$ cat config.mk
export PLATFORM = asap7
export DESIGN_NAME = pc_sequencer
export DESIGN_NICKNAME = d
export VERILOG_FILES = /design/src/rtl/pc_seq_pkg.sv /design/src/rtl/pc_sequencer_ras.sv /design/src/rtl/pc_sequencer.sv
export SDC_FILE = /design/constraint.sdc
export NUM_CORES = 1
export LEC_CHECK = 0
export ABC_AREA = 1
export BUFFER_PORTS_ARGS = -buffer_cell BUFx2_ASAP7_75t_R
export CORE_MARGIN = 0.5
export CORE_UTILIZATION = 57
export CORNER = TC
export CTS_CLUSTER_SIZE = 24
export DETAILED_ROUTE_END_ITERATION = 8
export GPL_TIMING_DRIVEN = 0
export PLACE_DENSITY = 0.85
export SLEW_MARGIN = 20
export SYNTH_ARGS = -nofsm -noshare
export SYNTH_HDL_FRONTEND = slang
export SYNTH_SLANG_ARGS = --single-unit
$ cat constraint.sdc
# times in ps, capacitances in fF
create_clock -name clk -period 560 [get_ports clk]
set_input_delay 112 -clock clk [delete_from_list [all_inputs] [get_ports clk]]
set_output_delay 112 -clock clk [all_outputs]
set_load 1 [all_outputs]
$ cat src/rtl/pc_seq_pkg.sv
// pc_seq_pkg
//   Shared encodings for the instruction-fetch program-counter sequencer:
//   the decode-stage operation codes and the sequencer control states.
//   No ports; imported by pc_sequencer and return_addr_stack.
package pc_seq_pkg;

    localparam int OP_W = 3;

    typedef enum logic [OP_W-1:0] {
        OP_SEQ    = 3'd0,
        OP_BRANCH = 3'd1,
        OP_JUMP   = 3'd2,
        OP_CALL   = 3'd3,
        OP_RET    = 3'd4,
        OP_HOLD   = 3'd5
    } op_e;

    typedef enum logic {
        ST_INIT = 1'b0,
        ST_RUN  = 1'b1
    } state_e;

endpackage

$ cat src/rtl/pc_sequencer_ras.sv
// return_addr_stack
//   LIFO of return addresses held in circular storage with a top pointer.
//   When full, a push overwrites the oldest entry (the slot just past the
//   top wraps onto it), so the depth saturates instead of losing the
//   newest address.
// Ports:
//   clk, reset     clock and synchronous active-high reset (empties stack)
//   push, pop      one-cycle requests, never both at once
//   din            address pushed on push
//   top            current top entry (valid when depth > 0)
//   depth          number of occupied entries, registered
//   ovf, unf       combinational flags: push while full / pop while empty
module return_addr_stack
    import pc_seq_pkg::*;
#(
    parameter int ADDR_W    = 12,
    parameter int RAS_DEPTH = 4
) (
    input  logic                           clk,
    input  logic                           reset,
    input  logic                           push,
    input  logic                           pop,
    input  logic [ADDR_W-1:0]              din,
    output logic [ADDR_W-1:0]              top,
    output logic [$clog2(RAS_DEPTH+1)-1:0] depth,
    output logic                           ovf,
    output logic                           unf
);

    localparam int PTR_W = $clog2(RAS_DEPTH);
    localparam int DEP_W = $clog2(RAS_DEPTH+1);

    logic [ADDR_W-1:0] mem [RAS_DEPTH];
    logic [PTR_W-1:0]  tp;
    logic [DEP_W-1:0]  cnt;
    logic              full;
    logic              empty;

    // Pointer arithmetic wraps at RAS_DEPTH, which need not be a power of two.
    function automatic logic [PTR_W-1:0] ptr_inc(input logic [PTR_W-1:0] p);
        return (p == PTR_W'(RAS_DEPTH-1)) ? '0 : p + PTR_W'(1);
    endfunction

    function automatic logic [PTR_W-1:0] ptr_dec(input logic [PTR_W-1:0] p);
        return (p == '0) ? PTR_W'(RAS_DEPTH-1) : p - PTR_W'(1);
    endfunction

    assign full  = (cnt == DEP_W'(RAS_DEPTH));
    assign empty = (cnt == '0);
    assign ovf   = push & full;
    assign unf   = pop & empty;
    assign top   = mem[tp];
    assign depth = cnt;

    always_ff @(posedge clk) begin
        if (reset) begin
            tp  <= '0;
            cnt <= '0;
        end else if (push) begin
            tp <= ptr_inc(tp);
            if (!full)
                cnt <= cnt + DEP_W'(1);
        end else if (pop && !empty) begin
            tp  <= ptr_dec(tp);
            cnt <= cnt - DEP_W'(1);
        end
    end

    // Entry storage carries data only; emptiness is tracked by cnt alone.
    always_ff @(posedge clk) begin
        if (push)
            mem[ptr_inc(tp)] <= din;
    end

endmodule

$ cat src/rtl/pc_sequencer.sv
// pc_sequencer
//   Program-counter sequencer for instruction fetch. Executes one decode op
//   per enabled edge: sequential step, relative branch, absolute jump,
//   call/return through return_addr_stack, and hold. After reset, one INIT
//   edge passes with pc at RESET_ADDR before pc_valid rises.
// Ports:
//   clk, reset   clock and synchronous active-high reset
//   en           advance enable; low freezes all state
//   op           operation code (see pc_seq_pkg::op_e; 6,7 are illegal)
//   target       jump/call address or signed branch offset
//   pc           registered program counter
//   pc_valid     high once the INIT edge has passed
//   ras_depth    occupied return-address entries
//   ras_ovf      pulse: CALL overwrote the oldest entry
//   ras_unf      pulse: RET found the stack empty
//   illegal_op   pulse: undefined op accepted
module pc_sequencer
    import pc_seq_pkg::*;
#(
    parameter int ADDR_W     = 12,
    parameter int STEP       = 1,
    parameter int RESET_ADDR = 0,
    parameter int RAS_DEPTH  = 4
) (
    input  logic                           clk,
    input  logic                           reset,
    input  logic                           en,
    input  logic [OP_W-1:0]                op,
    input  logic [ADDR_W-1:0]              target,
    output logic [ADDR_W-1:0]              pc,
    output logic                           pc_valid,
    output logic [$clog2(RAS_DEPTH+1)-1:0] ras_depth,
    output logic                           ras_ovf,
    output logic                           ras_unf,
    output logic                           illegal_op
);

    localparam int                DEP_W   = $clog2(RAS_DEPTH+1);
    localparam logic [ADDR_W-1:0] STEP_V  = ADDR_W'(STEP);
    localparam logic [ADDR_W-1:0] RESET_V = ADDR_W'(RESET_ADDR);

    state_e            state;
    op_e               op_dec;
    logic              accept;
    logic              ras_push;
    logic              ras_pop;
    logic [ADDR_W-1:0] ras_top;
    logic              ras_ovf_c;
    logic              ras_unf_c;
    logic              illegal_c;
    logic [ADDR_W-1:0] pc_next;

    // Modulo-2^ADDR_W add of a signed offset; overflow wraps silently.
    function automatic logic [ADDR_W-1:0] wrap_add(
        input logic        [ADDR_W-1:0] base,
        input logic signed [ADDR_W-1:0] offs
    );
        logic signed [ADDR_W-1:0] sum;
        sum = signed'(base) + offs;
        return unsigned'(sum);
    endfunction

    assign op_dec = op_e'(op);
    // Ops only reach the stack on edges that actually execute them.
    assign accept = !reset && (state == ST_RUN) && en;

    always_comb begin
        pc_next   = pc;
        illegal_c = 1'b0;
        ras_push  = 1'b0;
        ras_pop   = 1'b0;
        case (op_dec)
            OP_SEQ:    pc_next = pc + STEP_V;
            OP_BRANCH: pc_next = wrap_add(pc, signed'(target));
            OP_JUMP:   pc_next = target;
            OP_CALL: begin
                pc_next  = target;
                ras_push = accept;
            end
            OP_RET: begin
                pc_next = (ras_depth == '0) ? RESET_V : ras_top;
                ras_pop = accept;
            end
            OP_HOLD:   pc_next = pc;
            default:   illegal_c = 1'b1;
        endcase
    end

    return_addr_stack #(
        .ADDR_W    (ADDR_W),
        .RAS_DEPTH (RAS_DEPTH)
    ) u_ras (
        .clk   (clk),
        .reset (reset),
        .push  (ras_push),
        .pop   (ras_pop),
        .din   (pc + STEP_V),
        .top   (ras_top),
        .depth (ras_depth),
        .ovf   (ras_ovf_c),
        .unf   (ras_unf_c)
    );

    always_ff @(posedge clk) begin
        if (reset) begin
            state      <= ST_INIT;
            pc         <= RESET_V;
            pc_valid   <= 1'b0;
            ras_ovf    <= 1'b0;
            ras_unf    <= 1'b0;
            illegal_op <= 1'b0;
        end else begin
            ras_ovf    <= 1'b0;
            ras_unf    <= 1'b0;
            illegal_op <= 1'b0;
            case (state)
                ST_INIT: begin
                    pc_valid <= 1'b1;
                    state    <= ST_RUN;
                end
                ST_RUN: begin
                    if (en) begin
                        pc         <= pc_next;
                        ras_ovf    <= ras_ovf_c;
                        ras_unf    <= ras_unf_c;
                        illegal_op <= illegal_c;
                    end
                end
                default: state <= ST_INIT;
            endcase
        end
    end

endmodule

$ cat asap7_excerpts/config.mk
# From asap7/config.mk (excerpt)
# The design's config.mk overrides what is set with ?=.
export DONT_USE_CELLS          = *x1p*_ASAP7* *xp*_ASAP7*
export DONT_USE_CELLS          += SDF* ICG*
export IO_PLACER_H             ?= M4
export IO_PLACER_V             ?= M5
export PLACE_DENSITY ?= 0.60
export MIN_ROUTING_LAYER       ?= M2
export MIN_CLK_ROUTING_LAYER   ?= M4
export MAX_ROUTING_LAYER       ?= M7
$ cat asap7_excerpts/tech.lef
# From asap7/lef/asap7_tech_1x_201209.lef (excerpt)
LAYER M1
  TYPE ROUTING ;
  DIRECTION VERTICAL ;
  PITCH 0.036 ;
  WIDTH 0.018 ;
END M1
LAYER M2
  TYPE ROUTING ;
  DIRECTION HORIZONTAL ;
  WIDTH 0.018 ;
  PITCH 0.045 0.036 ;
END M2
LAYER M3
  TYPE ROUTING ;
  DIRECTION VERTICAL ;
  PITCH 0.036 ;
  WIDTH 0.018 ;
END M3
LAYER M4
  TYPE ROUTING ;
  DIRECTION HORIZONTAL ;
  PITCH 0.048 ;
  WIDTH 0.024 ;
END M4
LAYER M5
  TYPE ROUTING ;
  DIRECTION VERTICAL ;
  PITCH 0.048 ;
  WIDTH 0.024 ;
END M5
LAYER M6
  TYPE ROUTING ;
  DIRECTION HORIZONTAL ;
  PITCH 0.064 ;
  WIDTH 0.032 ;
END M6
LAYER M7
  TYPE ROUTING ;
  DIRECTION VERTICAL ;
  PITCH 0.064 ;
  WIDTH 0.032 ;
  TYPE ROUTING ;
  DIRECTION VERTICAL ;
END M7
# From asap7/lef/asap7sc7p5t_28_R_1x_220121a.lef (excerpt)
SITE asap7sc7p5t
  CLASS CORE ;
  SIZE 0.054 BY 0.270 ;
END asap7sc7p5t
$ cat asap7_excerpts/setRC.tcl
# From asap7/setRC.tcl (excerpt)
# kohm/um and fF/um, for estimates until the routed wires are extracted.
set_layer_rc -layer M2 -resistance 4.62311E-02 -capacitance 1.84542E-01
set_layer_rc -layer M3 -resistance 3.63251E-02 -capacitance 1.53955E-01
set_layer_rc -layer M4 -resistance 2.03083E-02 -capacitance 1.89434E-01
set_layer_rc -layer M5 -resistance 1.93005E-02 -capacitance 1.71593E-01
set_layer_rc -layer M6 -resistance 1.18619E-02 -capacitance 1.76146E-01
set_layer_rc -layer M7 -resistance 1.25311E-02 -capacitance 1.47030E-01
set_wire_rc -signal -resistance 3.23151E-02 -capacitance 1.73323E-01
set_wire_rc -clock -resistance 5.13971E-02 -capacitance 1.44549E-01
$ cat asap7_excerpts/cells.lib
/* An excerpt, not the whole library; the values are those that the flow read. It holds, for a
   selection of cell families, the type with the most instances after synthesis of the first run. It
   also covers part of the worst setup path after layout of the first run. Some of that path's arcs
   have their delay table, in full. The other tables are samples, cut to their first index points.
   All files have the units and conditions of the first. Everything else is left out. */
/* asap7/lib/NLDM/asap7sc7p5t_AO_RVT_TT_nldm_211120.lib.gz */
library (asap7sc7p5t_AO_RVT_TT_nldm_211120) {
  delay_model : table_lookup;
  capacitive_load_unit (1,ff);
  leakage_power_unit : "1pW";
  time_unit : "1ps";
  voltage_unit : "1V";
  input_threshold_pct_fall : 50;
  input_threshold_pct_rise : 50;
  nom_temperature : 25;
  nom_voltage : 0.7;
  output_threshold_pct_fall : 50;
  output_threshold_pct_rise : 50;
  slew_lower_threshold_pct_fall : 10;
  slew_lower_threshold_pct_rise : 10;
  slew_upper_threshold_pct_fall : 90;
  slew_upper_threshold_pct_rise : 90;
  operating_conditions (PVT_0P7V_25C) {
    process : 1;
    temperature : 25;
    voltage : 0.7;
  }
  cell (AO21x1_ASAP7_75t_R) {
    area : 0.08748;
    leakage_power () {
      value : 121.333;
    }
    pin (Y) {
      direction : output;
      function : "(A1 * A2) + (B)";
      max_capacitance : 46.08;
    }
    pin (A1) {
      direction : input;
      capacitance : 0.556025;
      rise_capacitance : 0.556025;
      fall_capacitance : 0.547479;
    }
    pin (A2) {
      direction : input;
      capacitance : 0.57002;
      rise_capacitance : 0.57002;
      fall_capacitance : 0.56961;
    }
    pin (B) {
      direction : input;
      capacitance : 0.570737;
      rise_capacitance : 0.56451;
      fall_capacitance : 0.570737;
    }
  }
}
/* asap7/lib/NLDM/asap7sc7p5t_SEQ_RVT_TT_nldm_220123.lib */
library (asap7sc7p5t_SEQ_RVT_TT_nldm_220123) {
  power_lut_template (passive_power_template_7x1) {
    variable_1 : input_transition_time;
  }
  cell (DFFHQNx1_ASAP7_75t_R) {
    area : 0.2916;
    leakage_power () {
      value : 229.737;
    }
    pin (QN) {
      direction : output;
      function : "IQN";
      max_capacitance : 46.08;
    }
    pin (CLK) {
      direction : input;
      capacitance : 0.474736;
      rise_capacitance : 0.474467;
      fall_capacitance : 0.474736;
      internal_power () {
        when : "(!D * !QN)";
        fall_power (passive_power_template_7x1) {
          index_1 ("5, 10");
          values ( \
            "0.573837, 0.570405" \
          );
        }
      }
    }
    pin (D) {
      direction : input;
      capacitance : 0.558822;
      rise_capacitance : 0.558822;
      fall_capacitance : 0.555706;
    }
    ff (IQN,IQNN) {
      clocked_on : "CLK";
      next_state : "!D";
    }
  }
}
/* asap7/lib/NLDM/asap7sc7p5t_SIMPLE_RVT_TT_nldm_211120.lib.gz */
library (asap7sc7p5t_SIMPLE_RVT_TT_nldm_211120) {
  lu_table_template (delay_template_7x7_x1) {
    variable_1 : input_net_transition;
    variable_2 : total_output_net_capacitance;
  }
  cell (NAND2x1_ASAP7_75t_R) {
    area : 0.08748;
    pin (Y) {
      direction : output;
      function : "(!A) + (!B)";
      max_capacitance : 46.08;
      timing () {
        related_pin : "A";
        timing_sense : negative_unate;
        timing_type : combinational;
        cell_rise (delay_template_7x7_x1) {
          index_1 ("5, 10, 20, 40, 80, 160, 320");
          index_2 ("0.72, 1.44, 2.88, 5.76, 11.52, 23.04, 46.08");
          values ( \
            "10.3771, 13.3413, 19.1228, 30.5845, 53.379, 98.8811, 189.833", \
            "12.0925, 15.154, 20.9162, 32.3863, 55.2153, 100.62, 191.583", \
            "15.7507, 18.7545, 24.5881, 36.0576, 58.8838, 104.254, 195.214", \
            "21.3315, 25.3203, 32.1452, 43.7216, 66.2966, 111.945, 202.613", \
            "29.1912, 34.8475, 43.9521, 58.3469, 81.6269, 126.7, 217.199", \
            "40.4332, 48.1528, 60.5689, 80.4883, 110.823, 157.212, 247.532", \
            "57.4361, 67.6185, 84.5849, 111.54, 153.242, 214.379, 309.309" \
          );
        }
      }
    }
    pin (A) {
      direction : input;
      capacitance : 0.990183;
      rise_capacitance : 0.990183;
      fall_capacitance : 0.953971;
    }
    pin (B) {
      direction : input;
      capacitance : 0.990331;
      rise_capacitance : 0.988843;
      fall_capacitance : 0.990331;
    }
  }
  cell (NOR2x1_ASAP7_75t_R) {
    area : 0.08748;
    leakage_power () {
      value : 82.0628;
    }
    pin (Y) {
      direction : output;
      function : "(!A * !B)";
      max_capacitance : 46.08;
      timing () {
        related_pin : "B";
        timing_sense : negative_unate;
        timing_type : combinational;
        cell_fall (delay_template_7x7_x1) {
          index_1 ("5, 10, 20, 40, 80, 160, 320");
          index_2 ("0.72, 1.44, 2.88, 5.76, 11.52, 23.04, 46.08");
          values ( \
            "7.43746, 9.9339, 14.7059, 24.0768, 42.7838, 80.1094, 154.764", \
            "9.06089, 11.5417, 16.4448, 25.7787, 44.5342, 81.8424, 156.466", \
            "11.6821, 14.8341, 19.867, 29.299, 48.0189, 85.2409, 159.968", \
            "15.2783, 19.5744, 26.2043, 36.3938, 55.0684, 92.5107, 166.811", \
            "20.1884, 25.9605, 35.1044, 48.7026, 69.7167, 107.044, 181.205", \
            "26.9752, 34.8514, 47.2917, 66.0905, 94.0984, 135.964, 210.14", \
            "36.3657, 47.0843, 63.6853, 89.4632, 127.108, 184.665, 268.804" \
          );
        }
      }
    }
    pin (A) {
      direction : input;
      capacitance : 1.00136;
      rise_capacitance : 0.963743;
      fall_capacitance : 1.00136;
    }
    pin (B) {
      direction : input;
      capacitance : 1.01718;
      rise_capacitance : 1.01718;
      fall_capacitance : 1.01471;
    }
  }
}
==> After elaboration in Yosys (flattened, before gate mapping) <==
Memories as Yosys holds them, arrays and structs flattened. A register that Yosys moved wholly into a read port is not among the register bits.
Index checks and enable logic that the tools add are counted.
{ "classes": {"add_sub_neg": 6, "n_eq_ne": 8, "mux": 17, "bitwise_logic": 4, "reduce_logical": 15} }
{ "ops": {"columns": ["cell", "n"], "rows": [
  ["$pmux W12 S4", 1],
  ["$add A12 B1 Y12 const B", 1],
  ["$add A12 B12 Y12", 1],
  ["$mux W12", 1],
  ["$mux W2", 6],
  ["$eq A3 B3 Y1 const B", 3],
  ["$mux W3", 3],
  ["$eq A3 B2 Y1 const B", 2],
  ["$logic_not A3 Y1", 2],
  ["$mux W1", 6],
  ["$reduce_or A6 Y1", 1],
  ["$reduce_bool A4 Y1", 1],
  ["$add A3 B1 Y3 const B", 1],
  ["$eq A3 B1 Y1 const B", 1],
  ["$logic_and A1 B1 Y1", 3],
  ["$reduce_and A3 Y1", 1],
  ["$reduce_or A3 Y1", 1],
  ["$sub A3 B1 Y3 const B", 1],
  ["$add A2 B1 Y2 const B", 1],
  ["$and A1 B1 Y1", 2],
  ["$eq A2 B2 Y1 const B", 1],
  ["$logic_not A1 Y1", 2],
  ["$logic_not A2 Y1", 1],
  ["$ne A2 B2 Y1 const B", 1],
  ["other kinds (5)", 6]
]} }
{ "totals": {"regBits": 22, "ramBits": 48, "input_bits": 18, "output_inout_bits": 19, "word_cells": 59, "mem_count": 1} }
{ "memory_table": {"columns": ["memory", "words", "word_bits", "read_ports", "rd_ports_with_merged_regs", "write_ports", "line", "rtl"], "rows": [
  ["u_ras.mem", 4, 12, 1, 1, 1, "pc_sequencer_ras.sv:33", "logic [ADDR_W-1:0] mem [RAS_DEPTH];"]
]} }

==> Logic depth before layout (Yosys ltp) <==
Gate-level depths: netlist of the first run.
{ "logic_depth": {"word_depth": 9, "depth_mapped": 14} }

==> By module <==
Synthesis of the first run repeated with hierarchy kept, for this count alone.
{ "unflattened": {"hier_cells": 518, "area_unflattened_um2": 65.289} }
{ "by_module_without_submodules": {"columns": ["module", "instances", "cells_each", "area_each_um2", "seq_area_each_um2"], "rows": [
  ["return_addr_stack", 1, 277, 37.266, 16.038],
  ["pc_sequencer", 1, 241, 28.023, 4.957]
]} }

==> Worst setup path before layout of the first run <==
Ideal clock, no wire load.
{ "synth_timing": {"path_type": "input port to flip-flop", "start": "in target[0]", "end": "reg pc[8]", "t_arrival_ps": 303.3, "required_ps": 539.4, "setup_slack_ps": 236.1, "path_stages": 12, "cell_sequence": "NAND2x1 -> INVx1 -> FAx1 -> INVx1 -> NAND2x1 -> NOR2x1 -> INVx1 -> AOI21x1 -> AND2x2 -> OAI21x1 -> NAND2x1 -> AOI21x1"} }
{ "synth_between": {"elab_chain_len": 2} }
{ "synth_lines": {"columns": ["item", "line", "rtl"], "rows": [
  ["start: declaration", "pc_sequencer.sv:29", "input logic [ADDR_W-1:0] target,"],
  ["$add A12 B12 Y12", "pc_sequencer.sv:59", "sum = signed'(base) + offs;"],
  ["$pmux W12 S4", "pc_sequencer.sv:72", "case (op_dec)"],
  ["end signal: assignment", "pc_sequencer.sv:123", "pc <= pc_next;"],
  ["end: declaration", "pc_sequencer.sv:30", "output logic [ADDR_W-1:0] pc,"]
]} }
Every way passes these cells.
A chain may end at the register's enable or synchronous reset.

==> Worst setup path after layout of the first run <==
{ "layout_timing": {"start": "reg pc[0]", "end": "reg pc[8]"} }
{ "layout_between": {"elab_chain_len": 2, "word_cells_on_any_way": 3} }
{ "layout_lines": {"columns": ["item", "line"], "rows": [
  ["$add A12 B1 Y12 or $add A12 B12 Y12 (tied branches)", "pc_sequencer.sv:73, pc_sequencer.sv:59"],
  ["$pmux W12 S4 (*)", "pc_sequencer.sv:72"]
]} }
Mark *: on every way between the ends. The rest lies on a longest branch, timed or not.

==> Cells and area after synthesis of the first run, for the excerpt's cell types <==
{ "synth_cells_by_type": {"columns": ["cell", "n", "total_area_um2"], "rows": [
  ["AO21x1", 116, 10.148],
  ["DFFHQNx1", 72, 20.995],
  ["NOR2x1", 68, 5.949],
  ["NAND2x1", 41, 3.587],
  ["other types (32)", 240, 24.946],
  ["total", 537, 65.625]
]} }

==> Slew, load and delay along the final worst setup path of the first run <==
Extracted parasitics: loads include the wires, and delays are computed at the effective capacitance, not at the whole load.
{ "layout_launch": {"path_type": "flip-flop to flip-flop", "launch_clk_at_ps": 62.0} }
{ "layout_path_arcs": {"columns": ["cell", "pins", "edges", "input_wire_delay_ps", "input_transition_ps", "load_fF", "arc_delay_ps", "t_out_ps"], "rows": [
  ["DFFHQNx1", "CLK -> QN", "rise -> rise", 0.0, 23.5, 1.26, 56.4, 118.4],
  ["BUFx6f", "A -> Y", "rise -> rise", 0.1, 22.8, 9.12, 25.0, 143.6],
  ["INVx2", "A -> Y", "rise -> fall", 0.4, 18.5, 2.67, 11.8, 155.8],
  ["NAND2x1", "B -> Y", "fall -> rise", 0.5, 13.7, 1.99, 16.6, 172.9],
  ["INVx1", "A -> Y", "rise -> fall", 0.2, 25.2, 1.53, 14.8, 187.9],
  ["FAx1", "CI -> CON", "fall -> rise", 0.1, 16.4, 0.69, 21.8, 209.8],
  ["INVx1", "A -> Y", "rise -> fall", 0.0, 38.1, 2.21, 20.9, 230.7],
  ["NAND2x1", "A -> Y", "fall -> rise", 0.1, 24.1, 2.95, 26.3, 257.1],
  ["NOR2x1", "B -> Y", "rise -> fall", 0.5, 34.8, 2.24, 21.6, 279.2],
  ["INVx1", "A -> Y", "fall -> rise", 0.3, 24.1, 1.16, 14.8, 294.3],
  ["AOI21x1", "A1 -> Y", "rise -> fall", 0.1, 16.8, 1.79, 14.8, 309.2],
  ["AND2x2", "B -> Y", "fall -> fall", 0.2, 18.1, 1.04, 22.8, 332.2],
  ["OAI21x1", "A2 -> Y", "fall -> rise", 0.1, 8.9, 1.13, 13.0, 345.3],
  ["NAND2x1", "A -> Y", "rise -> fall", 0.1, 22.0, 1.14, 12.4, 357.7],
  ["AOI21x1", "A2 -> Y", "fall -> rise", 0.1, 14.8, 0.59, 12.3, 370.1]
]} }
{ "layout_path_end": {"t_arrival_ps": 370.1, "required_ps": 610.7, "setup_slack_ps": 240.5} }

==> results of run 1 <==
## worst max-delay path: cells and delay by family, from the launching register on
family,cells,cell delay [ps]
compound gates,3,40
fa+ha+maj,1,22
buf+inv,5,87
flops,1,56
simple gates,5,100
## flip-flops by register name (all words and copies together), names as in the netlist, named ones only
name         count
pc_valid         1
ras_ovf          1
ras_unf          1
illegal_op       1
u_ras.tp         2
pc              12
u_ras.depth      3
state            1
u_ras.mem       48
## worst paths after layout
| check | start | end | cells after the start |
|---|---|---|---|
| setup / recovery | pc[0] | pc[8] | 14 |
| hold / removal | state | pc_valid | 1 |
| setup reg to reg | pc[0] | pc[8] | 14 |
| hold reg to reg | state | pc_valid | 1 |
## synth_stat cells, types with 11 or more instances
master	n
NOR2x1	68
AOI21x1	44
DFFHQNx1	72
AO21x1	116
OA21x2	17
AND3x1	12
OAI21x1	22
NAND2x1	41
INVx1	52
AND2x2	12
XOR2x2	18
BUFx2	11
## through the flow
step           hold WS (ps)  std cells  total power, W
6_report               63.0        666        0.000376
5_1_grt                63.1        666        0.000385
4_1_cts                62.8        666        0.000376
3_5_place_dp           62.9        650        0.000248
3_3_place_gp           61.7        650        0.000247
2_1_floorplan          60.6        537        0.000236
## kinds of logic (layout without fill, tap and decap cells)
logic type | after synthesis | count (layout) | share of synthesized area [%]
xor gates and xnor gates | 23 | 23 | 5.64
DFF | 72 | 72 | 32.0
AOI/OAI and AO/OA | 205 | 205 | 31.2
adders and majority gates | 3 | 3 | 0.822
buffers and inverters | 85 | 136 | 8.62
and+or+nand+nor | 149 | 149 | 21.7
## report_power, final
| part | leakage, nW | internal (W) | switching [W] |
|---|---|---|---|
| Clock | 3.21 | 0.0000791 | 0.0000550 |
| Sequential | 15.7 | 0.000166 | 0.00000770 |
| Combinational | 50.3 | 0.0000307 | 0.0000376 |
## final cells by class
class	count	area share (%)
buffer	26	4.03
clock buffer	15	3.08
clock inverter	1	0.140
inverter	59	3.75
multi-input combinational	380	53.5
sequential	72	28.8
tap	78	3.12
timing repair buffer	35	3.50
## metal layers
| layer | wire (microns) | GRT usage (%) |
|---|---|---|
| M2 | 470 | 27.3 |
| M3 | 628 | 23.5 |
| M4 | 100 | 2.77 |
| M5 | 15 | 1.85 |
| M6 | 0 | 0 |
| M7 | 0 | 0 |
## cells in the final DEF (no fill, tap or decap), types with 12 or more instances in the layout
| cell | instances |
|---|---|
| AO21x1 | 116 |
| XOR2x2 | 18 |
| AOI21x1 | 44 |
| OA21x2 | 17 |
| BUFx2 | 47 |
| OAI21x1 | 22 |
| AND2x2 | 12 |
| NOR2x1 | 68 |
| INVx1 | 52 |
| DFFHQNx1 | 72 |
| NAND2x1 | 41 |
| AND3x1 | 12 |
==> results.cfg, run 1 <==
[critical_path]
end_kind = flip-flop
r2r_slack_ps = 241
critPathMaxStageDelay_ps = 56
critPathKind = flip-flop to flip-flop
critPathMaxFanout = 9
cp.required_ps = 611
crit_chain = BUFx6f -> INVx2 -> NAND2x1 -> INVx1 -> FAx1 -> INVx1 -> NAND2x1 -> NOR2x1 -> INVx1 -> AOI21x1 -> AND2x2 -> OAI21x1 -> NAND2x1 -> AOI21x1
crit_arrival_ps = 370
crit_slowest_cell = DFFHQNx1
crit_path_start_kind = flip-flop

[global_routing]
grt_util_all_layers_pct = 11.4
overflow = 0
grt_start_max_net_pins = 13
grt_pass1_vias = 4333
grt_pass1_wl_microns = 2030

[clock_tree]
clk_latency_ps = 64
cts_sinks = 72
root_buffer = BUFx4
cts_hold_buf = 0
cts_buffer_depth = 2
tritoncts = done
clk_pin_slew_ps = 23
cts_buffers = 9
cts_resized = 0
post_cts.repair.setup_buffers = 0
h-tree-depth = 3

[power]
irDropWorstVdd_v = 0.00286
leakagePower_nw = 69.3
power_density_nw_per_um2 = 5170

[final_layout]
area_growth_pct = 10.9
nets = 603
fillCellCount = 570
seqCellArea_sq_um = 21.0
final_cell_area_sq_um = 72.8
multiInputGateArea_sq_um = 39.0
drive_gt1_share_pct = 25.7
diodes = 0
final_util_pct = 65.0

[die]
start_util_pct = 58.6
die_w_microns = 11.7
rows = 39
design.core.area_sq_um = 112
fp.dieArea_sq_um = 138
die_h_microns = 11.7
io_pins = 37

[synth]
synthCells = 537
synth_area_leaders = DFFHQNx1 (32%), AO21x1 (15%), NOR2x1 (9.1%)
synth_top_area_share_pct = 32.0
ys_types = 36
synthArstFlopShare_pct = 0
yosys_warnings = 1
synthesis.nets = 557
synth.avg_cell_area_sq_um = 0.122
ys.flop_type = DFFHQNx1
synth_seq_cells = 72
ys_seq_area_share_pct = 32.0
netlist_area_sq_um = 65.6
synth_largest_area_cell = DFFHQNx1

[sta]
min_period_ps = 319
rsz0062_at_grt = no
skew_ps = 4.67
worst_slack_ps = 241
relSlewSlack_pct = 76.1
worstMarginPinSlew_ps = 76.6
period_share_pct = 57.0
setup_violations = 0
slew_violations = 0
finalHoldViolCount = 0
setup_tns_ps = 0
clock.fmax_mhz = 3130

[flow_run]
max_cap_violations = 0

[drt]
routed_wl_microns = 1220
vias_per_cell = 6.93
dr_total_vias = 4617
wl_per_cell_microns = 1.83
remaining_drc_errors = 0
drtIter0Drc = 133
drt-pass1-iter-count = 3
ant_nets = 0

[place]
place_area_sq_um = 70.5
finalWeightedCongestion = 0.594
hpwl_microns = 980
placement.io_buffers = 35
place_ws_ps = 191

[hold_path]
hold_class = flip-flop to flip-flop

[outcome]
run_status = complete, no violations
Power figures use the tool's default switching activity.
==> run 2: changes to the inputs <==
- clock period: 560 -> 300 ps (I/O delays scaled with it)
==> run 2 against run 1 <==
  * First-iteration DRC count is 30% lower
  * Die area unchanged
  * Clock power increased by 87%
  * Clock skew down 0.15 ps
  * Power rose by 87%
  * Sequential share of layout area decreased by 0.13 points
  * Sequential power increased by 87%
  * Fmax increased by 11%
  * Clock-buffer cell count unchanged
  * Via count up 0.13%
  * Final cell count rose by 0.60%
  * Sequential cell count unchanged
  * Critical endpoint unchanged
  * Largest power group unchanged
  * Highest routed layer unchanged
==> results.cfg, run 2 (synthesized netlist as in run 1, its figures left out) <==
[sta]
clock.fmax_mhz = 3470
setup_violations = 0
slew_violations = 0
skew_ps = 4.52
rsz0062_at_grt = no
relSlewSlack_pct = 75.4
finalHoldViolCount = 0
worstMarginPinSlew_ps = 78.9
min_period_ps = 289
period_share_pct = 96.2

[power]
irDropWorstVdd_v = 0.00534
power_density_nw_per_um2 = 9620
leakagePower_nw = 70.0
p_total_w = 0.000704

[critical_path]
crit_path_start_kind = flip-flop
cp-startpoint = pc[0]
critPathMaxFanout = 3
crit_arrival_ps = 339
r2r_slack_ps = 11
cp.required_ps = 351
critPathKind = flip-flop to flip-flop
r2r_start = pc[0]
end_kind = flip-flop

[hold_path]
hold_class = input port to flip-flop
hold_path.startpoint = op[1]

[drt]
remaining_drc_errors = 0
wl_per_cell_microns = 1.83
drt-pass1-iter-count = 4
routed_wl_microns = 1220
drtIter0Drc = 93
dr_total_vias = 4623
vias_per_cell = 6.90
ant_nets = 0

[die]
io_pins = 37
die_h_microns = 11.7
design.core.area_sq_um = 112
rows = 39
start_util_pct = 58.6
die_w_microns = 11.7
fp.dieArea_sq_um = 138

[global_routing]
grt_pass1_vias = 4349
overflow = 0
grt_pass1_wl_microns = 2040
grt_start_max_net_pins = 13
grt_util_all_layers_pct = 11.5

[clock_tree]
cts_buffer_depth = 2
cts_buffers = 9
clk_pin_slew_ps = 23
root_buffer = BUFx4
cts_sinks = 72
cts_hold_buf = 0
h-tree-depth = 3
tritoncts = done
clk_latency_ps = 64

[outcome]
run_status = complete, no violations

[final_layout]
area_growth_pct = 11.5
multiInputGateArea_sq_um = 39.0
layout_common_cells = AO21x1 (116), DFFHQNx1 (71), NOR2x1 (68)
nets = 607
regMostFlops = u_ras.mem
largest_reg_flops = 48
final_common_cell = AO21x1
drive_gt1_share_pct = 26.7
stdcell_count = 670
diodes = 0
seqCellArea_sq_um = 21.0
fillCellCount = 564

[flow_run]
max_cap_violations = 0

[place]
place_inst = 650
placement.io_buffers = 35
hpwl_microns = 980
finalWeightedCongestion = 0.594
==> run 2: final cells by class <==
cell class	count	share of cell area, %
Tap cell	78	3.11
Sequential cell	72	28.7
Inverter	59	3.75
Buffer	25	3.81
Clock buffer	15	3.07
Timing Repair Buffer	40	4.08
Multi-Input combinational cell	380	53.3
Clock inverter	1	0.139
==> run 2: power by group <==
group | internal, W | switching, W | leakage [nW]
clock | 0.000148 | 0.000103 | 3.21
sequential | 0.000311 | 0.0000141 | 15.8
combinational | 0.0000580 | 0.0000710 | 50.9
==> run 2: worst max-delay path, stage by stage (launching register included) <==
cell and delay, ps:
DFFHQNx1 61, INVx2 17, NAND2x2 18, INVx2 10, FAx1 20, INVx1 18, NAND2x1 23, NOR2x1 20
INVx1 14, AOI21x1 13, AND2x2 23, OAI21x1 13, NAND2x1 12, AOI21x1 12
==> run 2: path summary, 6_finish.rpt <==
path	end	cells past startpoint
min	illegal_op	2
min reg2reg	pc_valid	1
max reg2reg	pc[8]	13
max	pc[8]	13
==> run 2: per-layer routing <==
metal / global-route usage [%] / vias to the layer above / share of wire, % / wire, microns
M1: - / 1853 / - / -
M2: 27.5 / 2502 / 38 / 467
M3: 23.7 / 244 / 52 / 637
M4: 2.77 / 24 / 8.3 / 102
M5: 1.85 / 0 / 1.3 / 16
M6: 0 / 0 / 0 / 0
M7: 0 / - / 0 / 0
==> run 2: metrics by stage <==
stage                     TNS [ps]  util [%]  instance area, sq um  hold WS, ps  setup WS (ps)
after floorplan                  0         -                  65.6         60.6           1.88
final                            0      65.3                  73.2         18.6           11.4
after detailed placement     -35.8      62.9                  70.5         62.9          -19.5
after global placement       -22.6      62.9                  70.5         61.7          -14.0
after CTS                        0      65.2                  73.1         17.6           2.22
after global routing             0      65.3                  73.2         15.4           1.64
==> run 2: timing repair <==
action                                 CTS  global route
resized for setup                        1             2
gates cloned                             0             0
setup endpoints to repair                3             2
pin swaps                                1             3
endpoints found under the hold margin    0             0
setup buffers                            3             2
==> run 3: changes to the inputs <==
- CTS_CLUSTER_DIAMETER: unset -> 50
- SYNTH_HIERARCHICAL: unset -> 1
- SYNTH_MINIMUM_KEEP_SIZE: unset -> 0
==> run 3 against run 2 <==
  * Fmax is 1.5% lower
  * Sequential cell count stayed put
  * Largest power group unchanged
  * Power is 3.1% lower
  * Critical endpoint is now pc[10]
  * Critical path depth is 2 lower
==> results.cfg, run 3 <==
[critical_path]
crit_arrival_ps = 345
critPathKind = flip-flop to flip-flop
crit_path_start_kind = flip-flop
r2r_cells = 11
end_kind = flip-flop
critPathMaxFanout = 3
cp.required_ps = 352

[final_layout]
layout_common_cells = AO21x1 (80), DFFHQNx1 (70), NAND2x1 (66)
nets = 598
stdcell_count = 661
multiInputGateArea_sq_um = 38.3
area_growth_pct = 13.1
drive_gt1_share_pct = 36.9
final_cell_area_sq_um = 73.8
regMostFlops = u_ras/mem
seqCellArea_sq_um = 21.0
largest_reg_flops = 48
final_common_cell = AO21x1
fillCellCount = 539
diodes = 0

[synth]
netlist_area_sq_um = 65.3
synth_largest_area_cell = DFFHQNx1
synthesis.nets = 538
ys.flop_type = DFFHQNx1
ys_types = 40
ys_seq_area_share_pct = 32.2
yosys_warnings = 33
synth_area_leaders = DFFHQNx1 (32%), AO21x1 (11%), NAND2x1 (8.8%)
synth_top_area_share_pct = 32.2
synthCells = 518
synth_common_cells = AO21x1 (80), DFFHQNx1 (72), NAND2x1 (66), OA21x2 (51), AOI21x1 (36)
synthArstFlopShare_pct = 0
synth_most_common_cell = AO21x1
synth.avg_cell_area_sq_um = 0.126
synth_seq_cells = 72

[die]
rows = 39
die_w_microns = 11.7
fp.dieArea_sq_um = 137
start_util_pct = 58.3
die_h_microns = 11.7
io_pins = 37
design.core.area_sq_um = 112

[hold_path]
hold_class = input port to flip-flop
hold_depth = 2

[sta]
clock.fmax_mhz = 3410
min_period_ps = 293
slew_violations = 0
worst_slack_ps = 7.06
relSlewSlack_pct = 78.0
rsz0062_at_grt = yes
setup_violations = 0
finalHoldViolCount = 0
period_share_pct = 97.6
fin_hold_ws_ps = 11.8
skew_ps = 4.88
worstMarginPinSlew_ps = 70.6

[drt]
drtIter0Drc = 86
dr_total_vias = 4605
ant_nets = 0
vias_per_cell = 6.97
remaining_drc_errors = 0
wl_per_cell_microns = 1.84
routed_wl_microns = 1220
drt-pass1-iter-count = 4

[power]
p_seq_share_pct = 46.9
power_density_nw_per_um2 = 9240
p_int_w = 0.000496
clockPowerShare_pct = 35.6
leakagePower_nw = 76.1
power_frac_comb_pct = 17.5
swShare_pct = 27.3
power_switching_w = 0.000186
irDropWorstVdd_v = 0.00399

[clock_tree]
clk_latency_ps = 64
cts_sinks = 72
root_buffer = BUFx4
cts_hold_buf = 0
clk_pin_slew_ps = 25
h-tree-depth = 3
cts_buffers = 9
tritoncts = done
cts_buffer_depth = 2

[place]
place_ws_ps = -42.2
placement.io_buffers = 34
finalWeightedCongestion = 0.542
hpwl_microns = 942
place_inst = 630
place_area_sq_um = 70.2

[flow_run]
max_cap_violations = 0

[global_routing]
grt_util_all_layers_pct = 11.2
grt_pass1_wl_microns = 2010
grt_pass1_vias = 4376
grt_start_max_net_pins = 14
overflow = 0

[outcome]
run_status = complete, no violations
-- run 3: path summary, 6_finish.rpt --
kind	start	to	slack [ps]
worst max-delay path	pc[0]	pc[10]	7
worst min-delay path	reset	u_ras/depth[1]	12
worst min register to register	state	pc_valid	60
worst max register to register	pc[0]	pc[10]	7
-- run 3: routing by layer --
metal	track usage, %	wire length, microns	vias to the layer above
M1	-	-	1840
M2	26.7	472	2513
M3	24.0	642	224
M4	2.12	86	28
M5	1.61	13	0
M6	0	0	0
M7	0	0	-
-- run 3: worst max-delay path: stages (launching register included) --
cell      delay (ps)
DFFHQNx2          63
INVx2             11
AND2x4            22
FAx1              36
AO21x1            29
INVx1             12
OAI21x1           18
OAI21x1           21
AOI21x1           21
OR2x2             24
NAND2x1           10
AOI21x1           12
-- run 3: stage by stage --
step / utilization [%] / TNS [ps] / total power, W
floorplan: - / -47.3 / 0.000428
global placement: 62.7 / -1325 / 0.000445
detailed placement: 62.7 / -1520 / 0.000447
CTS: 65.0 / -0.906 / 0.000679
global route: 65.9 / -33.9 / 0.000699
finish: 65.9 / 0 / 0.000683
-- run 3: power groups by stage --
| stage | Sequential, W | Combinational (W) | Clock, W |
|---|---|---|---|
| 4_1_cts | 0.000320 | 0.000117 | 0.000243 |
| 6_report | 0.000320 | 0.000119 | 0.000243 |
| 3_3_place_gp | 0.000332 | 0.000113 | 0 |
| 5_1_grt | 0.000321 | 0.000126 | 0.000252 |
| 3_5_place_dp | 0.000333 | 0.000115 | 0 |
| 2_1_floorplan | 0.000331 | 0.0000974 | 0 |
-- run 3: area by class of cell --
cell class	instances	share of cell area, %
Multi-Input combinational cell	366	51.9
Timing Repair Buffer	49	5.21
Inverter	49	3.48
Clock inverter	4	0.494
Buffer	31	4.82
Clock buffer	12	2.53
Tap cell	78	3.08
Sequential cell	72	28.5
-- run 3: logic make-up after synthesis --
family	after synthesis	synth area share [%]
AO/OA/AOI/OAI	196	31.1
AND/OR/NAND/NOR	147	21.8
buffers and inverters	80	9.22
flip-flops	72	32.2
XOR/XNOR	20	4.94
adder cells (fa/ha/maj)	3	0.826
-- run 3: repair_timing --
item	CTS	global route
setup endpoints to repair	22	31
gates resized for setup	1	2
pin swaps	1	6
setup buffers	4	11
